--- src/rtl/cs_pkg.sv ---
// Shared types and helpers for the CheckSum checker: FSM states, segment sizes,
// and the 8-bit one's-complement (end-around carry) add.
package cs_pkg;

  typedef enum logic [2:0] {IDLE, SEG1, CHK1, SEG2, CHK2} cs_state_t;

  localparam int N1          = 48;
  localparam int N2          = 16;
  localparam int TIMEOUT_CYC = 16;

  // A carry out of bit 7 can only occur when the low byte is <= 0xFE,
  // so folding it back in never overflows.
  function automatic logic [7:0] oc_add8(input logic [7:0] a, input logic [7:0] b);
    logic [8:0] s;
    s = {1'b0, a} + {1'b0, b};
    return s[7:0] + {7'd0, s[8]};
  endfunction

endpackage

--- src/rtl/cs_oc_acc.sv ---
// 8-bit one's-complement accumulator. Holds sum_d (data bytes only) and exposes
// sum_t = sum_d + current byte for checking the received checksum.
module cs_oc_acc
  import cs_pkg::*;
(
  input  logic       clk,
  input  logic       rst,
  input  logic       i_en,
  input  logic       i_first,
  input  logic [7:0] i_byte,
  output logic [7:0] o_sum_d,
  output logic [7:0] o_sum_t
);

  logic [7:0] r_sum;

  // The first byte of a segment restarts the sum from zero.
  always_ff @(posedge clk) begin
    if (rst) begin
      r_sum <= 8'h00;
    end else if (i_en) begin
      r_sum <= oc_add8(i_first ? 8'h00 : r_sum, i_byte);
    end
  end

  assign o_sum_d = r_sum;
  assign o_sum_t = oc_add8(r_sum, i_byte);

endmodule

--- src/rtl/cs_check.sv ---
// Receive-side CheckSum checker: recomputes both segment checksums and reports
// pass/fail. Optional stall timeout with err strobe under `CS_CHK_TIMEOUT_EN.
module cs_check
  import cs_pkg::*;
#(
  parameter int WIDTH_DATA_1   = N1 * 8,
  parameter int WIDTH_RESULT_1 = 8,
  parameter int WIDTH_DATA_2   = N2 * 8,
  parameter int WIDTH_RESULT_2 = 8
) (
  input  logic                                     clk,
  input  logic                                     rst,
  input  logic                                     in_valid,
  input  logic [7:0]                               data,
  output logic                                     out_valid,
  output logic [WIDTH_RESULT_1+WIDTH_RESULT_2-1:0] result,
  output logic [1:0]                               pass,
  output logic                                     err
);

  localparam int         SEG1_N = WIDTH_DATA_1 / 8;
  localparam int         SEG2_N = WIDTH_DATA_2 / 8;
  localparam logic [5:0] LAST1  = 6'(SEG1_N - 1);
  localparam logic [5:0] LAST2  = 6'(SEG2_N - 1);

  cs_state_t r_state, w_state_next;
  logic [5:0] r_cnt, w_cnt_next;
  logic       w_acc1_en, w_acc1_first, w_acc2_en, w_acc2_first;
  logic       w_chk1, w_fire;
  logic [7:0] w_sum_d1, w_sum_t1, w_sum_d2, w_sum_t2;
  logic       r_out_valid, r_pass1;
  logic [1:0] r_pass;
  logic [15:0] r_result;

  cs_oc_acc u_acc1 (
    .clk(clk), .rst(rst), .i_en(w_acc1_en), .i_first(w_acc1_first),
    .i_byte(data), .o_sum_d(w_sum_d1), .o_sum_t(w_sum_t1)
  );

  cs_oc_acc u_acc2 (
    .clk(clk), .rst(rst), .i_en(w_acc2_en), .i_first(w_acc2_first),
    .i_byte(data), .o_sum_d(w_sum_d2), .o_sum_t(w_sum_t2)
  );

`ifdef CS_CHK_TIMEOUT_EN
  logic [4:0] r_idle;
  logic       w_timeout;
  logic       r_err;
`endif

  always_ff @(posedge clk) begin
    if (rst) begin
      r_state <= IDLE;
      r_cnt   <= 6'd0;
    end else begin
      r_state <= w_state_next;
      r_cnt   <= w_cnt_next;
    end
  end

  always_comb begin
    w_state_next = r_state;
    w_cnt_next   = r_cnt;
    w_acc1_en    = 1'b0;
    w_acc1_first = 1'b0;
    w_acc2_en    = 1'b0;
    w_acc2_first = 1'b0;
    w_chk1       = 1'b0;
    w_fire       = 1'b0;
`ifdef CS_CHK_TIMEOUT_EN
    w_timeout    = 1'b0;
`endif
    case (r_state)
      // r_cnt is zero in IDLE, so IDLE and SEG1 share the byte-index logic.
      IDLE, SEG1: if (in_valid) begin
        w_acc1_en    = 1'b1;
        w_acc1_first = (r_cnt == 6'd0);
        if (r_cnt == LAST1) begin
          w_state_next = CHK1;
          w_cnt_next   = 6'd0;
        end else begin
          w_state_next = SEG1;
          w_cnt_next   = r_cnt + 6'd1;
        end
      end
      CHK1: if (in_valid) begin
        w_chk1       = 1'b1;
        w_state_next = SEG2;
      end
      SEG2: if (in_valid) begin
        w_acc2_en    = 1'b1;
        w_acc2_first = (r_cnt == 6'd0);
        if (r_cnt == LAST2) begin
          w_state_next = CHK2;
          w_cnt_next   = 6'd0;
        end else begin
          w_cnt_next   = r_cnt + 6'd1;
        end
      end
      CHK2: if (in_valid) begin
        w_fire       = 1'b1;
        w_state_next = IDLE;
      end
      default: w_state_next = IDLE;
    endcase
`ifdef CS_CHK_TIMEOUT_EN
    if (r_state != IDLE && !in_valid && r_idle == 5'(TIMEOUT_CYC - 1)) begin
      w_timeout    = 1'b1;
      w_state_next = IDLE;
      w_cnt_next   = 6'd0;
    end
`endif
  end

  always_ff @(posedge clk) begin
    if (rst) begin
      r_out_valid <= 1'b0;
      r_pass1     <= 1'b0;
      r_pass      <= 2'b00;
      r_result    <= 16'h0000;
    end else begin
      r_out_valid <= w_fire;
      if (w_chk1) r_pass1 <= (w_sum_t1 == 8'hFF);
      // Segment 1 sum is untouched between its checksum byte and CHK2.
      if (w_fire) begin
        r_result <= {~w_sum_d1, ~w_sum_d2};
        r_pass   <= {r_pass1, (w_sum_t2 == 8'hFF)};
      end
`ifdef CS_CHK_TIMEOUT_EN
      if (w_timeout) begin
        r_out_valid <= 1'b1;
        r_pass      <= 2'b00;
      end
`endif
    end
  end

`ifdef CS_CHK_TIMEOUT_EN
  always_ff @(posedge clk) begin
    if (rst) begin
      r_idle <= 5'd0;
      r_err  <= 1'b0;
    end else begin
      r_err  <= w_timeout;
      r_idle <= (in_valid || r_state == IDLE || w_timeout) ? 5'd0 : r_idle + 5'd1;
    end
  end
  assign err = r_err;
`else
  assign err = 1'b0;
`endif

  assign out_valid = r_out_valid;
  assign result    = r_result;
  assign pass      = r_pass;

endmodule
--- config.mk ---
export PLATFORM = ihp-sg13g2
export DESIGN_NAME = cs_check
export DESIGN_NICKNAME = d
export VERILOG_FILES = /design/src/rtl/cs_pkg.sv /design/src/rtl/cs_oc_acc.sv /design/src/rtl/cs_check.sv
export SDC_FILE = /design/constraint.sdc
export NUM_CORES = 1
export LEC_CHECK = 0
export ABC_AREA = 1
export BUFFER_PORTS_ARGS = -buffer_cell sg13g2_buf_1
export CAP_MARGIN = 20
export CORE_ASPECT_RATIO = 1.5
export CORE_MARGIN = 18
export CORE_UTILIZATION = 45
export DETAILED_ROUTE_END_ITERATION = 8
export PLACE_DENSITY_LB_ADDON = 0.1
export RECOVER_POWER = 25
export SETUP_SLACK_MARGIN = 0.3
export SYNTH_ARGS = -nofsm -noshare
export SYNTH_HDL_FRONTEND = slang
export SYNTH_SLANG_ARGS = --single-unit
export TNS_END_PERCENT = 50
--- constraint.sdc ---
create_clock -name clk -period 1.57 [get_ports clk]
set_input_delay 0.2355 -clock clk [delete_from_list [all_inputs] [get_ports clk]]
set_output_delay 0.2355 -clock clk [all_outputs]
set_load 0.02 [all_outputs]
==> metrics, run 1 <==
Slew HR=91.3%; Compound-Gate Fraction of Synth Area=13.8%; Simple-Gate Fraction of Synth Area=28.0%; Hold WS=0.236 ns; # rows=34; Worst VDD drop=0.0119 V; power density cells=395 nW/µm²; clock sink total=45; failing checks=negative setup slack; first-pass GRT wire length=16,500 µm; Metal2 WL=6230 µm; fmax=567 MHz; vias in the first global route=2,684; total power=0.00265 W; Filler Cell Count=689; critical path arrival=1.88 ns; layout cell share with drive strength beyond 1=13.3%; WL/cell=19.0 µm; sequential area share after synthesis=42.6%; starting density of the core=46.4%; # IOs=31; Setup Viol. Count Final=14; I/O Buffers=29; H-Tree Depth=3; DP HPWL=8150 µm; Metal3 wire length=3910 µm; Crit. End Element=flip-flop; final net count=565; diode count=0; post-synthesis mux area share=0%; total of warnings raised by yosys=1; tap cells=0; GRT Overall Usage=7.15%; skew final=0.00355 ns; Metal4 routed WL=423 µm; largest net degree at the start of global routing=9; Worst Slack Setup Final=-0.194 ns; clock latency on the worst-skew pair=0.24 ns; xor/xnor cell area share of the yosys netlist=10.1%; die area=20,700 µm²; hold crit path type=input pin to flip-flop; first-pass detailed-route iteration total=4; Cells after Synth=373; clk root buf=buf_4; RSZ-0062 raised after global routing=yes; Critical Path Start Type=flip-flop; largest family of logic cells by synthesized area=simple AND/OR/NAND/NOR gates; final core occ=60.0%; clk buf depth=2; Core Area=11,200 µm²; TritonCTS clock tree=done; WS Path Type=flip-flop to flip-flop; drt total wl=10,600 µm; Clock transition at path regs=0.04 ns; required time worst endpoint=1.69 ns; DRC=0; Final Slew Violations=0; Synth cell types=26; setup TNS=-1.43 ns; global route overflow=0; Final Cycle Share=112%; routed vias=2,836; remaining antenna violation count=0; max-fanout violation count=0; Die Y=167 µm; synthesized cell area=5180 µm²; Leak Pwr=293 nW; Area growth syn-to-layout=29.4%; die width=124 µm; syn_area_per_cell=13.9 µm²; minimum clock period after layout=1.76 ns; status=finished with violations; antenna violations before repair=0; number of DRC markers in iteration 0=218; Fin. Hold Viols=0; Seq cells post-synth=45; Hold Buf Count CTS=0; RD Place Congestion=0.472; max cap viols=0; Via density=5.11; CP Max Fanout=3; Worst-Margin Slew=0.219 ns; total CTS buffers=9
## synthesized netlist by cell type
| cell type | instances | area [µm²] |
|---|---|---|
| nor2_1 | 50 | 363 |
| nand2_1 | 47 | 341 |
| dfrbpq_1 | 45 | 2200 |
| a21oi_1 | 43 | 390 |
| inv_1 | 30 | 163 |
| o21ai_1 | 28 | 254 |
| nand2_2 | 25 | 272 |
| xor2_1 | 21 | 305 |
| xnor2_1 | 15 | 218 |
| buf_1 | 13 | 94.3 |
| nor3_1 | 11 | 99.8 |
| nand3_1 | 10 | 90.7 |
| nand2b_1 | 7 | 63.5 |
| nand4_1 | 5 | 54.4 |
| nor2b_1 | 5 | 45.4 |
| a221oi_1 | 3 | 43.5 |
| a21oi_2 | 2 | 29.0 |
| and2_1 | 2 | 18.1 |
| inv_2 | 2 | 14.5 |
| nor3_2 | 2 | 32.7 |
| nor4_1 | 2 | 21.8 |
| and3_1 | 1 | 12.7 |
| nor2_2 | 1 | 10.9 |
| nor4_2 | 1 | 21.8 |
| tiehi | 1 | 7.26 |
| tielo | 1 | 7.26 |
## per-stage QoR
step                area [µm²]  std cells  worst slack, ns
CTS                       6590        549          -0.0605
global route              6700        555           -0.347
finish                    6700        555           -0.194
global placement          6150        503           -0.195
detailed placement        6150        503           -0.266
floorplan                 5500        417          -0.0907
## worst max-delay path: stages (launching register included)
cell      delay, ns
dfrbpq_2       0.19
nand2_2        0.05
o21ai_1        0.16
nand2_1        0.12
nand2_2        0.06
nand2_2        0.05
nand2_2        0.04
nand2_2        0.05
nand2_2        0.04
nand2_2        0.05
nand2_2        0.04
nand2_2        0.05
nand2_2        0.04
nand2_2        0.05
nand2_2        0.04
nand4_1        0.17
nor3_2         0.17
nand3_1        0.12
and2_1         0.11
a21oi_2        0.05
## cell usage in the layout (no fill, tap or decap), drive strengths merged
cell type / synthesis / layout
xnor2: 15 / 15
tiehi: 1 / 45
nand4: 5 / 5
nor4: 3 / 3
nor2b: 5 / 5
a21oi: 45 / 45
nand3: 10 / 10
xor2: 21 / 21
o21ai: 28 / 28
inv: 32 / 35
nor2: 51 / 51
and2: 2 / 2
and3: 1 / 1
nand2b: 7 / 7
dfrbpq: 45 / 45
tielo: 1 / 1
buf: 13 / 148
nand2: 72 / 72
a221oi: 3 / 3
nor3: 13 / 13
## state kept, by name, indices dropped and copies added (netlist names)
name	count
result	16
u_acc1.o_sum_d	8
u_acc2.o_sum_d	8
r_cnt	6
r_state	3
pass	2
out_valid	1
r_pass1	1
## area by class of cell
| class | count | area (µm²) | share of cell area (%) |
|---|---|---|---|
| clock buffers | 9 | 131 | 1.95 |
| clock inverters | 3 | 16.3 | 0.244 |
| inverters | 32 | 178 | 2.65 |
| multi-input cells | 281 | 2760 | 41.1 |
| flip-flops and latches | 45 | 2210 | 33.0 |
| tie cells | 46 | 334 | 4.98 |
| repair buffers | 139 | 1080 | 16.1 |
## what timing repair did
| item | 4_1_cts | 5_1_grt |
|---|---|---|
| cloned | 0 | 0 |
| endpoints found under the setup margin | 21 | 30 |
| setup buffers | 34 | 6 |
| pin swaps | 12 | 13 |
| gates resized for setup | 12 | 15 |
## layer usage
layer   track usage (%)  vias to the layer above  share of wire [%]
Metal5                0                        -                  0
Metal4           0.0225                        0                4.0
Metal3             9.41                       69                 37
Metal1                -                     1565                  -
Metal2             20.6                     1202                 59
## where the power goes
part / switching, W / internal (W)
Clock: 0.000250 / 0.000216
Sequential: 0.0000320 / 0.00163
Combinational: 0.000308 / 0.000214
Total: 0.000590 / 0.00206
## cells by family (layout without fill, tap and decap cells)
logic type / count (synthesis) / in the layout
AO/OA/AOI/OAI: 76 / 76
XOR/XNOR: 36 / 36
buffers and inverters: 45 / 183
flip-flops: 45 / 45
other: 2 / 46
AND/OR/NAND/NOR: 169 / 169
## final timing paths
check                      end  slack [ns]  cells after the start              start
max          u_acc2.o_sum_d[7]       -0.19                     19  u_acc2.o_sum_d[0]
min                  result[1]        0.24                      2                rst
max reg2reg  u_acc2.o_sum_d[7]       -0.19                     19  u_acc2.o_sum_d[0]
min reg2reg            pass[1]        0.29                      2            pass[1]
Power figures use the tool's default switching activity.
==> run 2, diff against run 1 <==
--- a/config.mk
+++ b/config.mk
@@ -6,9 +6,8 @@
 export NUM_CORES = 1
 export LEC_CHECK = 0
 export ABC_AREA = 1
-export BUFFER_PORTS_ARGS = -buffer_cell sg13g2_buf_1
+export BUFFER_PORTS_ARGS = -buffer_cell sg13g2_buf_2
 export CAP_MARGIN = 20
-export CORE_ASPECT_RATIO = 1.5
 export CORE_MARGIN = 18
 export CORE_UTILIZATION = 45
 export DETAILED_ROUTE_END_ITERATION = 8
==> metrics, run 2 (same netlist as run 1, synthesis figures left out) <==
status=finished with violations; failing checks=negative setup slack; first-pass detailed-route iteration total=4 (unchanged); RSZ-0062 raised after global routing=yes; Worst-Margin Slew=0.198 ns (-0.0210 ns); beginning of the critical path=u_acc1.o_sum_d[0]; clk root buf=buf_4; fmax=564 MHz (-0.57%); Leak Pwr=312 nW (+6.5%); H-Tree Depth=3 (unchanged); Clock transition at path regs=0.05 ns (about the same); hold crit path type=input pin to flip-flop; critical path arrival=1.88 ns (about the same); Final Slew Violations=0 (unchanged); final net count=550 (-2.7%); Crit. End Element=flip-flop; routed vias=2,763 (-2.6%); skew final=0.00930 ns (+0.00575 ns); Final Cycle Share=113% (+0.64 points); Slew HR=92.1% (+0.84 points); minimum clock period after layout=1.77 ns (+0.0101 ns); Critical Path Start Type=flip-flop; vias in the first global route=2,836 (+5.7%); Metal2 WL=5280 µm (-15%); final cell count without fillers=540 (-2.7%); total CTS buffers=9 (unchanged); R2R Setup Slk=-0.20 ns (about the same); Worst Slack Setup Final=-0.204 ns (-0.0101 ns); Metal4 routed WL=352 µm (-17%); Critical Path Sink=u_acc1.o_sum_d[6]; Area growth syn-to-layout=26.9%; register area=2210 µm² (unchanged); WS Path Type=flip-flop to flip-flop; diode count=0 (unchanged); Via density=5.12 (+0.13%); Fin. Hold Viols=0 (unchanged); Filler Cell Count=685 (-0.58%); die area=20,500 µm² (-0.77%); die width=143 µm (+16%); RD Place Congestion=0.464 (-1.6%); Worst VDD drop=0.00427 V (-64%); Hold WS=0.178 ns (-0.0581 ns); Core Area=11,300 µm² (+1.0%); clk buf depth=2 (unchanged); max reg flops=16 (unchanged); CP Max Fanout=3 (unchanged); remaining antenna violation count=0 (unchanged); # rows=28 (-18%); TritonCTS clock tree=done; layout cell share with drive strength beyond 1=15.7% (+2.4 points); required time worst endpoint=1.67 ns (-0.02 ns); DRC=0 (unchanged); global route overflow=0 (unchanged); Metal3 wire length=4310 µm (+10%); Die Y=143 µm (-14%); setup TNS=-1.72 ns (-0.292 ns); most common cell after layout, fill and taps aside=buf_1; drt total wl=9980 µm (-5.5%); starting density of the core=45.9% (-0.46 points); number of DRC markers in iteration 0=157 (-28%); first-pass GRT wire length=16,300 µm (-0.70%); reg2reg start=u_acc1.o_sum_d[0]; max cap viols=0 (unchanged); max-fanout violation count=0 (unchanged); tap cells=0 (unchanged); most frequent cells in the layout=buf_1 (92), nor2_1 (47), nand2_1 (46); largest net degree at the start of global routing=9 (unchanged); clock latency on the worst-skew pair=0.24 ns (about the same); placed cells=510 (+1.4%); WL/cell=18.5 µm (-2.8%); DP Worst Slack=-0.385 ns (-0.119 ns); I/O Buffers=29 (unchanged); GRT Overall Usage=7.08% (-0.067 points); Hold Buf Count CTS=0 (unchanged); R2R Path End=u_acc1.o_sum_d[6]; # IOs=31 (unchanged); worst reg-to-reg path cell count=21 (+2); antenna violations before repair=0 (unchanged); Multi-input gate area=2720 µm² (-1.3%); power density cells=401 nW/µm² (+1.5%); Setup Viol. Count Final=17 (+3); clock sink total=45 (unchanged); final core occ=58.3% (-1.8 points); DP HPWL=7880 µm (-3.3%)
-- run 2: layer usage --
layer / vias up / share of wire, % / GRT usage [%]
Metal3: 56 / 43 / 11.5
Metal1: 1537 / - / -
Metal2: 1165 / 53 / 17.4
Metal4: 5 / 3.5 / 0
Metal5: - / 0.40 / 0
-- run 2: worst min path at each step --
stage / from / to / cells after the start
global placement: result[3] / result[3] / 2
detailed placement: result[3] / result[3] / 2
finish: rst / r_cnt[5] / 2
floorplan: r_cnt[2] / r_cnt[2] / 2
CTS: rst / r_cnt[5] / 2
global route: rst / r_cnt[0] / 2
-- run 2: cell type report --
cell class / instances / area share, %
Timing Repair Buffer: 124 / 15.0
Multi-Input combinational cell: 281 / 41.4
Clock inverter: 3 / 0.248
Sequential cell: 45 / 33.6
Clock buffer: 9 / 1.99
Inverter: 32 / 2.71
Tie cell: 46 / 5.08
-- run 2: where the power goes --
group | internal (W) | switching (W)
clock | 0.000217 | 0.000263
sequential | 0.00163 | 0.0000293
combinational | 0.000207 | 0.000293
total | 0.00205 | 0.000585
-- run 2: worst max-delay path: stages, from the launching register on --
cell and delay [ns]:
dfrbpq_2 0.20, nand2_2 0.05, o21ai_1 0.19, nand2_1 0.10, nand2_2 0.05, nand2_2 0.05
nand2_2 0.04, nand2_2 0.05, nand2_2 0.04, nand2_2 0.05, nand2_2 0.05, nand2_2 0.05
nand2_2 0.04, nand2_2 0.05, nand2_2 0.04, nand4_1 0.09, buf_2 0.11, nor3_2 0.13
nand2_1 0.08, nand2_1 0.04, nand3_1 0.08, a21oi_1 0.08
-- run 2: repair_timing --
| action | in CTS | in global routing |
|---|---|---|
| setup endpoints to repair | 22 | 31 |
| hold endpoints to repair | 0 | 0 |
| resized for setup | 9 | 8 |
| setup buffers | 11 | 7 |
| pin swaps | 10 | 12 |
-- run 2: metrics by stage --
stage / area, µm² / total power [W]
5_1_grt: 6570 / 0.00276
3_3_place_gp: 6260 / 0.00214
4_1_cts: 6520 / 0.00264
6_report: 6570 / 0.00264
2_1_floorplan: 5500 / 0.00198
3_5_place_dp: 6260 / 0.00215
